<file path="src/rtl/sr_ff_driver_if.sv">
// Request handshake between a requester and sr_ff_driver.
//   req_valid : requester has a target value on req_data
//   req_ready : driver is idle and will latch req_data on this edge
//   req_data  : target value for the external SR flip-flop bank
// A transfer happens on a rising edge where req_valid && req_ready.
// While req_valid=1 and req_ready=0, the requester keeps req_data stable.
// req_ready never depends on req_valid.
interface sr_ff_driver_if #(
  parameter int WIDTH = 8
);
  logic             req_valid;
  logic             req_ready;
  logic [WIDTH-1:0] req_data;

  modport master (
    output req_valid,
    output req_data,
    input  req_ready
  );

  modport slave (
    input  req_valid,
    input  req_data,
    output req_ready
  );
endinterface

</file>
<file path="src/rtl/sr_ff_driver.sv">
// sr_ff_driver: writes a target value into an external bank of SR flip-flops.
// For each bit it drives S or R only where the bank differs from the target.
// It then reads the bank back and re-drives up to MAX_RETRY times.
// It reports done when the bank matches the target, and err when it never does.
//
// Ports
//   CLK, RST   : clock and synchronous active-high reset
//   req        : request handshake (slave side; see sr_ff_driver_if)
//   S, R       : registered set and reset drives to the bank
//   Q_in       : readback of the bank's Q outputs
//   busy       : registered; high whenever the FSM is not IDLE
//   done, err  : registered one-cycle completion pulses
//   retries    : re-drives used by the last completed request, saturating at 3
//   state_dbg  : current FSM state (0 = IDLE, 1 = DRIVE, 2 = CHECK)
//
// Timing for a first-try success with the handshake in cycle 0:
//   cycle 1 = DRIVE (S/R valid), cycle 2 = CHECK, cycle 3 = done and req_ready.
module sr_ff_driver #(
  parameter int WIDTH     = 8,
  parameter int MAX_RETRY = 3
) (
  input  logic             CLK,
  input  logic             RST,
  sr_ff_driver_if.slave    req,
  output logic [WIDTH-1:0] S,
  output logic [WIDTH-1:0] R,
  input  logic [WIDTH-1:0] Q_in,
  output logic             busy,
  output logic             done,
  output logic             err,
  output logic [1:0]       retries,
  output logic [1:0]       state_dbg
);

  typedef enum logic [1:0] {
    ST_IDLE  = 2'd0,
    ST_DRIVE = 2'd1,
    ST_CHECK = 2'd2
  } state_t;

  localparam logic [7:0] CNT_MAX = 8'(MAX_RETRY);

  state_t           state;
  logic [WIDTH-1:0] tgt;
  logic [7:0]       cnt;
  logic [1:0]       cnt_sat;

  assign req.req_ready = (state == ST_IDLE);
  assign state_dbg     = state;

  // retries is only 2 bits wide, so larger counts are clipped to 3.
  assign cnt_sat = (cnt > 8'd3) ? 2'd3 : cnt[1:0];

  always_ff @(posedge CLK) begin
    if (RST) begin
      state   <= ST_IDLE;
      S       <= '0;
      R       <= '0;
      busy    <= 1'b0;
      done    <= 1'b0;
      err     <= 1'b0;
      retries <= 2'd0;
      tgt     <= '0;
      cnt     <= 8'd0;
    end else begin
      done <= 1'b0;
      err  <= 1'b0;
      case (state)
        ST_IDLE: begin
          if (req.req_valid) begin
            tgt   <= req.req_data;
            cnt   <= 8'd0;
            // Excite only the bits that differ from the target, so S and R
            // can never both be high on the same bit.
            S     <= req.req_data & ~Q_in;
            R     <= ~req.req_data & Q_in;
            state <= ST_DRIVE;
            busy  <= 1'b1;
          end
        end
        ST_DRIVE: begin
          S     <= '0;
          R     <= '0;
          state <= ST_CHECK;
        end
        ST_CHECK: begin
          if (Q_in == tgt) begin
            done    <= 1'b1;
            retries <= cnt_sat;
            state   <= ST_IDLE;
            busy    <= 1'b0;
          end else if (cnt < CNT_MAX) begin
            cnt   <= cnt + 8'd1;
            S     <= tgt & ~Q_in;
            R     <= ~tgt & Q_in;
            state <= ST_DRIVE;
          end else begin
            err     <= 1'b1;
            retries <= cnt_sat;
            state   <= ST_IDLE;
            busy    <= 1'b0;
          end
        end
        default: begin
          S     <= '0;
          R     <= '0;
          state <= ST_IDLE;
          busy  <= 1'b0;
        end
      endcase
    end
  end

endmodule

</file>
<file path="src/flat_wrapper.sv">
// flat-port wrapper written by rule: the top's interface ports become plain ports
module sr_ff_driver_flat 
#(
  parameter int WIDTH     = 8,
  parameter int MAX_RETRY = 3
)
  (CLK, RST, S, R, Q_in, busy, done, err, retries, state_dbg, req_req_valid, req_req_data, req_req_ready);
  sr_ff_driver_if #(.WIDTH(WIDTH)) req_i ();
  input  logic CLK;
  input  logic RST;
  output logic [WIDTH-1:0] S;
  output logic [WIDTH-1:0] R;
  input  logic [WIDTH-1:0] Q_in;
  output logic busy;
  output logic done;
  output logic err;
  output logic [1:0] retries;
  output logic [1:0] state_dbg;
  input wire logic [$bits(req_i.req_valid)-1:0] req_req_valid;
  input wire logic [$bits(req_i.req_data)-1:0] req_req_data;
  output wire logic [$bits(req_i.req_ready)-1:0] req_req_ready;
  assign req_i.req_valid = req_req_valid;
  assign req_i.req_data = req_req_data;
  assign req_req_ready = req_i.req_ready;
  sr_ff_driver #(.WIDTH(WIDTH), .MAX_RETRY(MAX_RETRY)) u_core (.CLK(CLK), .RST(RST), .req(req_i), .S(S), .R(R), .Q_in(Q_in), .busy(busy), .done(done), .err(err), .retries(retries), .state_dbg(state_dbg));
endmodule
</file>
<file path="config.mk">
export PLATFORM = ihp-sg13g2
export DESIGN_NAME = sr_ff_driver_flat
export DESIGN_NICKNAME = d
export VERILOG_FILES = /design/src/rtl/sr_ff_driver_if.sv /design/src/rtl/sr_ff_driver.sv /design/src/flat_wrapper.sv
export SDC_FILE = /design/constraint.sdc
export NUM_CORES = 1
export LEC_CHECK = 0
export BUFFER_PORTS_ARGS = -buffer_cell sg13g2_buf_1
export CAP_MARGIN = 20
export CORE_ASPECT_RATIO = 1.25
export CORE_MARGIN = 20
export CORE_UTILIZATION = 25
export DETAILED_ROUTE_END_ITERATION = 10
export GPL_TIMING_DRIVEN = 0
export PLACE_DENSITY = 0.4
export SETUP_SLACK_MARGIN = 0.15
export SLEW_MARGIN = 10
export SYNTH_ARGS = -nofsm -noshare
export SYNTH_HDL_FRONTEND = slang
export SYNTH_SLANG_ARGS = --single-unit
</file>
<file path="constraint.sdc">
create_clock -name CLK -period 2.4 [get_ports CLK]
set_input_delay 0.12 -clock CLK [delete_from_list [all_inputs] [get_ports CLK]]
set_output_delay 0.12 -clock CLK [all_outputs]
set_load 0.005 [all_outputs]
</file>
==> reports/results.md, run 1 <==
* **result of the run** completed
* **buffer levels on the longest clock path** 2
* **critical path startpoint category** flip-flop
* **setup bufs post-CTS** 0
* **VDD IR max** 1960 uV
* **sum of negative setup slack** 0 ns
* **wire length on Metal2** 4280 um
* **die outline height** 173 um
* **TritonCTS clock tree** built
* **last weighted congestion value of the routability-driven placer** 0.475
* **Layout Cells excl Fill** 293
* **sum of Metal4 wire segment lengths after detailed routing** 64 um
* **cell-by-cell listing of the critical path** xor2_1 > nor4_2 > a221oi_1 > a21oi_2 > buf_8 > buf_1 > mux2_1
* **top cell family by delay on the critical path** compound AO/OA/AOI/OAI gates
* **pin count of the biggest net entering global routing** 9
* **measured slew at the worst slew-check pin** 0.313 ns
* **most frequent cells in the layout** 58 x buf_1, 39 x dfrbpq_1, 39 x tiehi
* **Resized Gates After CTS** 0
* **total number of H-tree levels** 3
* **hold-fix buffer count after cts** 0
* **first-pass iteration count of the detailed router** 4
* **root cell of the clock tree** buf_4
* **RSZ-0062 raised after global routing** no
* **clock buffers created by TritonCTS** 9
* **required time of the critical path** 2.51 ns
* **number of fillers in the final layout** 936
* **flip-flop and latch count after synthesis** 39
* **Routed Antenna Nets** 0
* **floorplan core area** 0.0136 mm^2
* **Cell Area, Synth** 0.00355 mm^2
* **drt drc** 0
* **count of cell types in the netlist** 22
* **number of max-fanout violations in the final report** 0
* **ratio of final minimum period to clock period** 68.5%
* **area growth from synthesis to layout** 21.8%
* **wire length of the first global-routing pass** 11600 um
* **number of buffer cells added on primary ports** 41
* **via count of the first global-routing pass** 1726
* **Metal3 routed WL** 3250 um
* **DIE AREA** 0.0254 mm^2
* **critical path fanouts, max** 8
* **WP data arrival** 1.76 ns
* **type of the most critical hold path** primary input to flip-flop
* **most frequent standard cell in the layout excluding fill and tap cells** buf_1
* **fraction of layout cells with a size suffix above 1** 6.83%
* **number of slew-limit violations in the final report** 0
* **count of vias placed by the detailed router** 1542
* **time the final worst path needs with I/O delays and setup** 1.64 ns
* **final layout net count** 313
* **number of cells in the design after placement** 283
* **GRT overflow** 0
* **Static Leakage** 591 nW
* **initial standard-cell utilization of the core** 26.1%
* **later-pin clock latency in the skew report** 0.23 ns
* **Core Rows** 34
* **power per standard cell area** 312 mW/mm^2
* **Post-Synthesis Cells** 195
* **HPWL Detailed** 6180 um
* **worst slew margin relative to its limit** 87.5%
* **clock-pin slew on the worst setup and hold paths** 0.04 ns
* **largest cells by area after synthesis** dfrbpq_1 54%, nor2b_1 6.4%, mux2_1 5.6%
* **Die Wd** 147 um
* **library cell occupying the most area in the post-synthesis netlist** dfrbpq_1
* **overall routing resource usage** 4.29%
* **total design power** 1.35 mW
* **critical path class** flip-flop to flip-flop
* **tap cell count** 0
* **number of buffers and inverters on the critical path** 2
* **number of max-cap violations** 0
* **Final setup violation count** 0
* **Antenna diodes** 0
* **final clock skew** 0.00375 ns
* **worst-path cell with the longest stage delay** a21oi_2
* **upper clock frequency limit** 0.608 GHz
* **largest stage delay on the critical path** 0.26 ns
* **per-cell routed wire length** 25.9 um
* **CP endpoint kind** flip-flop
* **iteration-0 DRC count of the detailed router** 44
* **fraction of the yosys area taken by sequential cells** 53.8%
* **number of antenna violations at the first check in global routing** 0
* **I/O pin count** 43
* **area share of the largest cell type after synthesis** 53.8%
* **Mapped Avg Cell Area** 18.2 um^2
* **Via density** 5.26
* **clock sink count** 39
* **Detailed Route WL** 7590 um
* **final hold violation count** 0
* **total number of yosys warnings** 1
[final cells by class]
| class | count | area [um^2] | area share (%) |
|---|---|---|---|
| Clock buffer | 9 | 131 | 3.02 |
| Inverter | 6 | 32.7 | 0.754 |
| Multi-Input combinational cell | 140 | 1520 | 35.2 |
| Buffer | 9 | 81.6 | 1.89 |
| Tie cell | 39 | 283 | 6.54 |
| Sequential cell | 39 | 1910 | 44.1 |
| Clock inverter | 1 | 5.44 | 0.126 |
| Timing Repair Buffer | 50 | 363 | 8.38 |
[worst reg2reg max path, delay by kind of cell (launching register included)]
family	cells	stage delay, ns
AOI/OAI and AO/OA	2	0.42
xor gates and xnor gates	1	0.12
buffers and inverters	2	0.36
DFF	1	0.20
muxes	1	0.21
and+or+nand+nor	1	0.21
[metrics by stage]
| stage | utilization [%] | area [um^2] | setup WS, ns | hold slack, ns |
|---|---|---|---|---|
| floorplan | - | 3830 | 1.23 | 0.226 |
| global placement | 30.3 | 4130 | 0.970 | 0.266 |
| detailed placement | 30.8 | 4190 | 0.723 | 0.265 |
| CTS | 31.8 | 4330 | 0.715 | 0.0605 |
| global route | 31.8 | 4330 | 0.629 | 0.0674 |
| finish | 31.8 | 4330 | 0.756 | 0.0666 |
[synth_stat cells]
cell type / number
buf_8: 1
and2_1: 7
nor2_1: 6
inv_1: 6
buf_1: 8
mux2_1: 11
nand2b_1: 1
or2_1: 2
nor2b_1: 25
nor4_2: 3
mux2_2: 6
tiehi: 1
a21o_1: 1
a221oi_1: 3
nor3_1: 13
a21oi_1: 20
dfrbpq_1: 39
a21oi_2: 1
xor2_1: 8
and3_1: 8
nand2_1: 23
nand4_1: 2
[per-layer routing]
metal   up-vias  part of all wire [%]  global-route usage [%]
Metal1      852                     -                       -
Metal2      684                    56                    10.9
Metal3        6                    43                    6.72
Metal4        0                  0.84                       0
Metal5        -                     0                       0
[final timing paths]
| path | from | endpoint | slack (ns) | cells after the start |
|---|---|---|---|---|
| max | u_core.tgt[0] | u_core.R[6] | 0.76 | 7 |
| min | req_req_data[1] | u_core.tgt[1] | 0.07 | 3 |
| max reg2reg | u_core.tgt[0] | u_core.R[6] | 0.76 | 7 |
| min reg2reg | u_core.cnt[7] | u_core.cnt[7] | 0.27 | 1 |
[cell families (layout without fill, tap and decap cells)]
| group | after synthesis | count (layout) | share of synthesized area, % |
|---|---|---|---|
| DFF | 39 | 39 | 53.8 |
| buffers and inverters | 15 | 75 | 3.22 |
| other | 1 | 39 | 0.204 |
| muxes | 17 | 17 | 8.98 |
| xor gates and xnor gates | 8 | 8 | 3.27 |
| and+or+nand+nor | 90 | 90 | 23.5 |
| AOI/OAI and AO/OA | 25 | 25 | 7.10 |
[state kept, by name, summed over array words and instances (netlist names)]
signal            flops
u_core.retries        2
u_core.done           1
u_core.tgt            8
u_core.S              8
u_core.err            1
u_core.state_dbg      2
u_core.R              8
u_core.busy           1
u_core.cnt            8
[where the power goes]
part / total, mW / switching [mW] / internal (mW)
clock: 0.292 / 0.153 / 0.139
sequential: 0.923 / 0.0118 / 0.911
combinational: 0.134 / 0.0710 / 0.0626
total: 1.35 / 0.236 / 1.11
(Power assumes the default switching activity.)
==> run 2: changes to the inputs <==
Settings changed: PLACE_DENSITY 0.4 to 0.42.
Clock period 2.4 ns to 1.3 ns, I/O delays scaled along.
==> run 2 against run 1 <==
  * The run now ends with negative setup slack unresolved
  * Utilization rose by 1.6 points
  * Wire length shrank 1.5%
  * Clock skew increased by 0.0030 ns
  * Setup slack worse by 0.81 ns
  * Sequential power rose by 85%
==> reports/results.md, run 2 (synthesized netlist as in run 1, its figures left out) <==
* **drt drc** 0
* **measured slew at the worst slew-check pin** 0.305 ns
* **combinational group share of total power** 11.3%
* **post-route cell area** 0.00455 mm^2
* **DIE AREA** 0.0254 mm^2
* **Layout Cells excl Fill** 308
* **most frequent standard cell in the layout excluding fill and tap cells** buf_1
* **GRT overflow** 0
* **area growth from synthesis to layout** 28.0%
* **Metal3 routed WL** 3180 um
* **via count of the first global-routing pass** 1706
* **later-pin clock latency in the skew report** 0.23 ns
* **die outline height** 173 um
* **number of cells in the design after placement** 283
* **first-pass iteration count of the detailed router** 4
* **result of the run** finished, violations left
* **HPWL Detailed** 6020 um
* **proportion of total power due to net switching** 17.2%
* **failing checks** negative setup slack
* **sum of Metal4 wire segment lengths after detailed routing** 41 um
* **fin worst setup slack** -0.0524 ns
* **Final setup violation count** 18
* **final layout net count** 328
* **WP data arrival** 1.46 ns
* **root cell of the clock tree** buf_4
* **clock sink count** 39
* **type of the most critical hold path** primary input to flip-flop
* **number of max-fanout violations in the final report** 0
* **critical path startpoint category** flip-flop
* **clock buffers created by TritonCTS** 9
* **pin count of the biggest net entering global routing** 9
* **R2R depth** 8
* **Seq pwr share** 67.6%
* **Via density** 5.12
* **tap cell count** 0
* **number of antenna violations at the first check in global routing** 0
* **RSZ-0062 raised after global routing** yes
* **clock-pin slew on the worst setup and hold paths** 0.05 ns
* **last weighted congestion value of the routability-driven placer** 0.474
* **Routed Antenna Nets** 0
* **number of slew-limit violations in the final report** 0
* **fraction of layout cells with a size suffix above 1** 11.0%
* **VDD IR max** 3810 uV
* **total design power** 2.52 mW
* **final clock skew** 0.00679 ns
* **wire length of the first global-routing pass** 11400 um
* **final hold violation count** 0
* **cell internal power dissipation** 2.09 mW
* **count of vias placed by the detailed router** 1576
* **floorplan core area** 0.0136 mm^2
* **per-cell routed wire length** 24.3 um
* **I/O pin count** 43
* **number of max-cap violations** 0
* **final hold slack** 0.0183 ns
* **TritonCTS clock tree** built
* **final core occ** 33.4%
* **Antenna diodes** 0
* **iteration-0 DRC count of the detailed router** 87
* **time the final worst path needs with I/O delays and setup** 1.35 ns
* **net switching power** 0.434 mW
* **overall routing resource usage** 4.20%
* **hold-critical path depth** 3
* **Post-DP Area** 0.00419 mm^2
* **total number of H-tree levels** 3
* **critical path fanouts, max** 8
* **CP endpoint kind** flip-flop
* **worst slew margin relative to its limit** 87.8%
* **upper clock frequency limit** 0.739 GHz
* **Die Wd** 147 um
* **critical path class** flip-flop to flip-flop
* **power per standard cell area** 555 mW/mm^2
* **part of the power in the clock network** 21.1%
* **number of fillers in the final layout** 936
* **wire length on Metal2** 4250 um
* **most frequent cells in the layout** 65 x buf_1, 39 x tiehi, 35 x dfrbpq_1
* **required time of the critical path** 1.41 ns
* **buffer levels on the longest clock path** 2
* **Detailed Route WL** 7470 um
* **Static Leakage** 579 nW
* **initial standard-cell utilization of the core** 26.1%
* **ratio of final minimum period to clock period** 104%
* **Core Rows** 34
* **number of buffer cells added on primary ports** 41
run 2: cell types whose count changed in the layout (fill, tap and decap cells not counted), sizes merged:
cell / delta
buf: +14
dlygate4sd3: +1
run 2: metrics by stage:
| step | TNS [ns] | setup WS [ns] |
|---|---|---|
| 5_1_grt | -1.80 | -0.124 |
| 4_1_cts | -0.153 | -0.0208 |
| 6_report | -0.615 | -0.0524 |
| 3_3_place_gp | -1.24 | -0.117 |
| 2_1_floorplan | 0 | 0.147 |
| 3_5_place_dp | -3.38 | -0.376 |
run 2: power by group through the flow:
stage | combinational [mW] | sequential (mW) | clock [mW]
final | 0.285 | 1.71 | 0.532
after floorplan | 0.163 | 1.72 | 0
after global placement | 0.239 | 1.72 | 0
after global routing | 0.316 | 1.71 | 0.615
after CTS | 0.285 | 1.70 | 0.568
after detailed placement | 0.251 | 1.73 | 0
run 2: metal layers:
layer / up-vias / GRT usage (%) / part of all wire, %
Metal2: 688 / 10.9 / 57
Metal5: - / 0 / 0
Metal3: 6 / 6.38 / 43
Metal1: 882 / - / -
Metal4: 0 / 0 / 0.55
run 2: worst max-delay path, cell delays in order (launching register included):
cell,delay [ns]
dfrbpq_2,0.19
xor2_1,0.11
nor4_2,0.23
a221oi_1,0.13
buf_1,0.10
a21oi_2,0.12
buf_8,0.12
buf_16,0.07
mux2_1,0.15
run 2: layout make-up:
type	count	area [um^2]	share of cell area [%]
Inverter	6	32.7	0.718
Tie cell	39	283	6.22
Clock inverter	1	5.44	0.120
Sequential cell	39	1920	42.2
Clock buffer	9	131	2.87
Timing Repair Buffer	65	562	12.4
Buffer	9	83.5	1.83
Multi-Input combinational cell	140	1530	33.7
run 2: path summary, 6_finish.rpt:
| path | end | from | slack [ns] |
|---|---|---|---|
| max | u_core.R[6] | u_core.tgt[0] | -0.05 |
| min | u_core.tgt[4] | req_req_data[4] | 0.02 |
| max reg2reg | u_core.R[6] | u_core.tgt[0] | -0.05 |
| min reg2reg | u_core.cnt[7] | u_core.cnt[7] | 0.28 |
run 2: timing repair:
item                                   CTS  global route
setup buffers                           10             4
endpoints found under the hold margin    0             1
gates resized for setup                 14             5
setup endpoints to repair               27            29
pin swaps                                3             6
gates cloned                             0             0
hold buffers                             0             1
==> run 3: changes to the inputs <==
Settings changed: CORE_UTILIZATION 25 to 30, CTS_BUF_LIST set to sg13g2_buf_8, MAX_ROUTING_LAYER set to Metal4, PLACE_DENSITY 0.42 to 0.49.
==> run 3 against run 2 <==
  * The flow now finishes without violations
  * Die area is 13% lower
  * Fmax is 9.8% higher
  * First-iteration DRC count is 16% lower
  * Critical path depth is 2 lower
  * Wire length is 6.0% lower
  * Total power is 11% higher
  * Register-to-register slack better by 0.12 ns
  * Combinational power is 4% lower
  * Non-clock buffer count is 9 lower
  * Cell count is 2.9% lower
  * Clock power is 55% higher
  * Setup slack better by 0.12 ns
  * Largest cell class unchanged
  * Largest power group unchanged
==> reports/results.md, run 3 (synthesized netlist as in run 1, its figures left out) <==
* **result of the run** completed
* **first-pass iteration count of the detailed router** 4
* **number of fillers in the final layout** 760
* **via count of the first global-routing pass** 1625
* **number of max-cap violations** 0
* **drt drc** 0
* **per-cell routed wire length** 23.5 um
* **critical path class** flip-flop to flip-flop
* **number of buffer cells added on primary ports** 41
* **sum of Metal4 wire segment lengths after detailed routing** 53 um
* **flop2flop setup slack** 0.07 ns
* **critical path startpoint category** flip-flop
* **clock-pin slew on the worst setup and hold paths** 0.03 ns
* **Detailed Route WL** 7020 um
* **VDD IR max** 4210 uV
* **count of vias placed by the detailed router** 1519
* **iteration-0 DRC count of the detailed router** 73
* **most frequent standard cell in the layout excluding fill and tap cells** buf_1
* **pin count of the biggest net entering global routing** 9
* **die outline height** 162 um
* **TritonCTS clock tree** built
* **ratio of final minimum period to clock period** 94.7%
* **number of slew-limit violations in the final report** 0
* **upper clock frequency limit** 0.812 GHz
* **number of buffers and inverters on the critical path** 1
* **Metal3 routed WL** 2890 um
* **hold-fix buffer count after cts** 0
* **worst slew margin relative to its limit** 88.3%
* **worst-path cell with the longest stage delay** nor4_2
* **final clock skew** 0.00365 ns
* **WP data arrival** 1.28 ns
* **DIE AREA** 0.0222 mm^2
* **area growth from synthesis to layout** 27.7%
* **count of cell instances traversed by the critical path** 6
* **fraction of layout cells with a size suffix above 1** 10.4%
* **Core Rows** 31
* **Die Wd** 137 um
* **root cell of the clock tree** buf_8
* **buffer levels on the longest clock path** 2
* **Final setup violation count** 0
* **post-route cell area** 0.00454 mm^2
* **power per standard cell area** 619 mW/mm^2
* **final hold violation count** 0
* **destination of the worst register-to-register timing path** u_core.R[7]
* **hold-critical path depth** 3
* **top cell family by delay on the critical path** compound AO/OA/AOI/OAI gates
* **tap cell count** 0
* **clock sink count** 39
* **Static Leakage** 438 nW
* **HPWL Detailed** 5700 um
* **total number of H-tree levels** 3
* **cell-by-cell listing of the critical path** xor2_1 > nor4_2 > a221oi_1 > a21oi_2 > buf_4 > mux2_2
* **Routed Antenna Nets** 0
* **uppermost metal layer occupied by signal nets** Metal4
* **Via density** 5.08
* **number of antenna violations at the first check in global routing** 0
* **later-pin clock latency in the skew report** 0.17 ns
* **largest stage delay on the critical path** 0.20 ns
* **final layout net count** 319
* **I/O pin count** 43
* **overall routing resource usage** 6.44%
* **wire length of the first global-routing pass** 10600 um
* **GRT overflow** 0
* **required time of the critical path** 1.35 ns
* **Worst Hold End** u_core.tgt[0]
* **R2R depth** 6
* **measured slew at the worst slew-check pin** 0.293 ns
* **type of the most critical hold path** primary input to flip-flop
* **most frequent cells in the layout** 58 x buf_1, 39 x tiehi, 35 x dfrbpq_1
* **number of max-fanout violations in the final report** 0
* **RSZ-0062 raised after global routing** yes
* **Antenna diodes** 0
* **critical path fanouts, max** 6
* **total design power** 2.81 mW
* **CP endpoint kind** flip-flop
* **floorplan core area** 0.0114 mm^2
* **last weighted congestion value of the routability-driven placer** 0.609
* **Hold Startpoint** req_req_data[0]
* **initial standard-cell utilization of the core** 31.3%
* **clock buffers created by TritonCTS** 9
* **Post-DP Area** 0.00419 mm^2
* **wire length on Metal2** 4070 um
* **launch instance of the worst register-to-register path** u_core.tgt[4]
* **time the final worst path needs with I/O delays and setup** 1.23 ns
[run 3: through the flow]
stage | hold slack (ns) | std cells | TNS [ns] | utilization, % | worst slack [ns]
floorplan | 0.171 | 233 | 0 | - | 0.147
global placement | 0.252 | 274 | -0.606 | 36.3 | -0.0633
detailed placement | 0.251 | 283 | -2.64 | 36.9 | -0.323
CTS | 0.0611 | 298 | 0 | 39.8 | 0.0387
global route | 0.0791 | 299 | -0.0203 | 39.9 | -0.00717
finish | 0.0760 | 299 | 0 | 39.9 | 0.0686
[run 3: worst max path at each step]
stage                   to          start  slack (ns)
2_1_floorplan  u_core.R[0]  u_core.tgt[6]        0.15
3_3_place_gp   u_core.R[6]  u_core.tgt[6]       -0.06
3_5_place_dp   u_core.S[6]  u_core.tgt[6]       -0.32
4_1_cts        u_core.R[7]  u_core.tgt[1]        0.04
5_1_grt        u_core.R[7]  u_core.tgt[1]      -0.007
6_report       u_core.R[7]  u_core.tgt[4]        0.07
[run 3: metal layers]
metal | global-route usage (%) | vias to the layer above
Metal1 | - | 866
Metal2 | 12.5 | 646
Metal3 | 6.73 | 7
Metal4 | 0 | 0
Metal5 | - | -
[run 3: layout make-up]
| type | instances | area, um^2 | share of cell area [%] |
|---|---|---|---|
| Buffer | 9 | 83.5 | 1.84 |
| Clock buffer | 9 | 212 | 4.68 |
| Clock inverter | 1 | 5.44 | 0.120 |
| Inverter | 6 | 32.7 | 0.720 |
| Multi-Input combinational cell | 140 | 1530 | 33.6 |
| Sequential cell | 39 | 1920 | 42.3 |
| Tie cell | 39 | 283 | 6.24 |
| Timing Repair Buffer | 56 | 477 | 10.5 |
[run 3: where the power goes]
| group | switching (mW) | internal [mW] |
|---|---|---|
| Clock | 0.312 | 0.510 |
| Sequential | 0.0200 | 1.69 |
| Combinational | 0.135 | 0.141 |
| Total | 0.467 | 2.34 |
[run 3: tightest hold or removal path, delay by kind of cell]
kind	cells	cell delay, ns
buffers and inverters	1	0.06
AOI/OAI and AO/OA	1	0.05
and+or+nand+nor	1	0.03
[run 3: what timing repair did]
item / in CTS / in global routing
setup buffers: 5 / 1
pin swaps: 3 / 2
hold endpoints to repair: 0 / 0
setup endpoints to repair: 27 / 28
gates resized for setup: 13 / 2
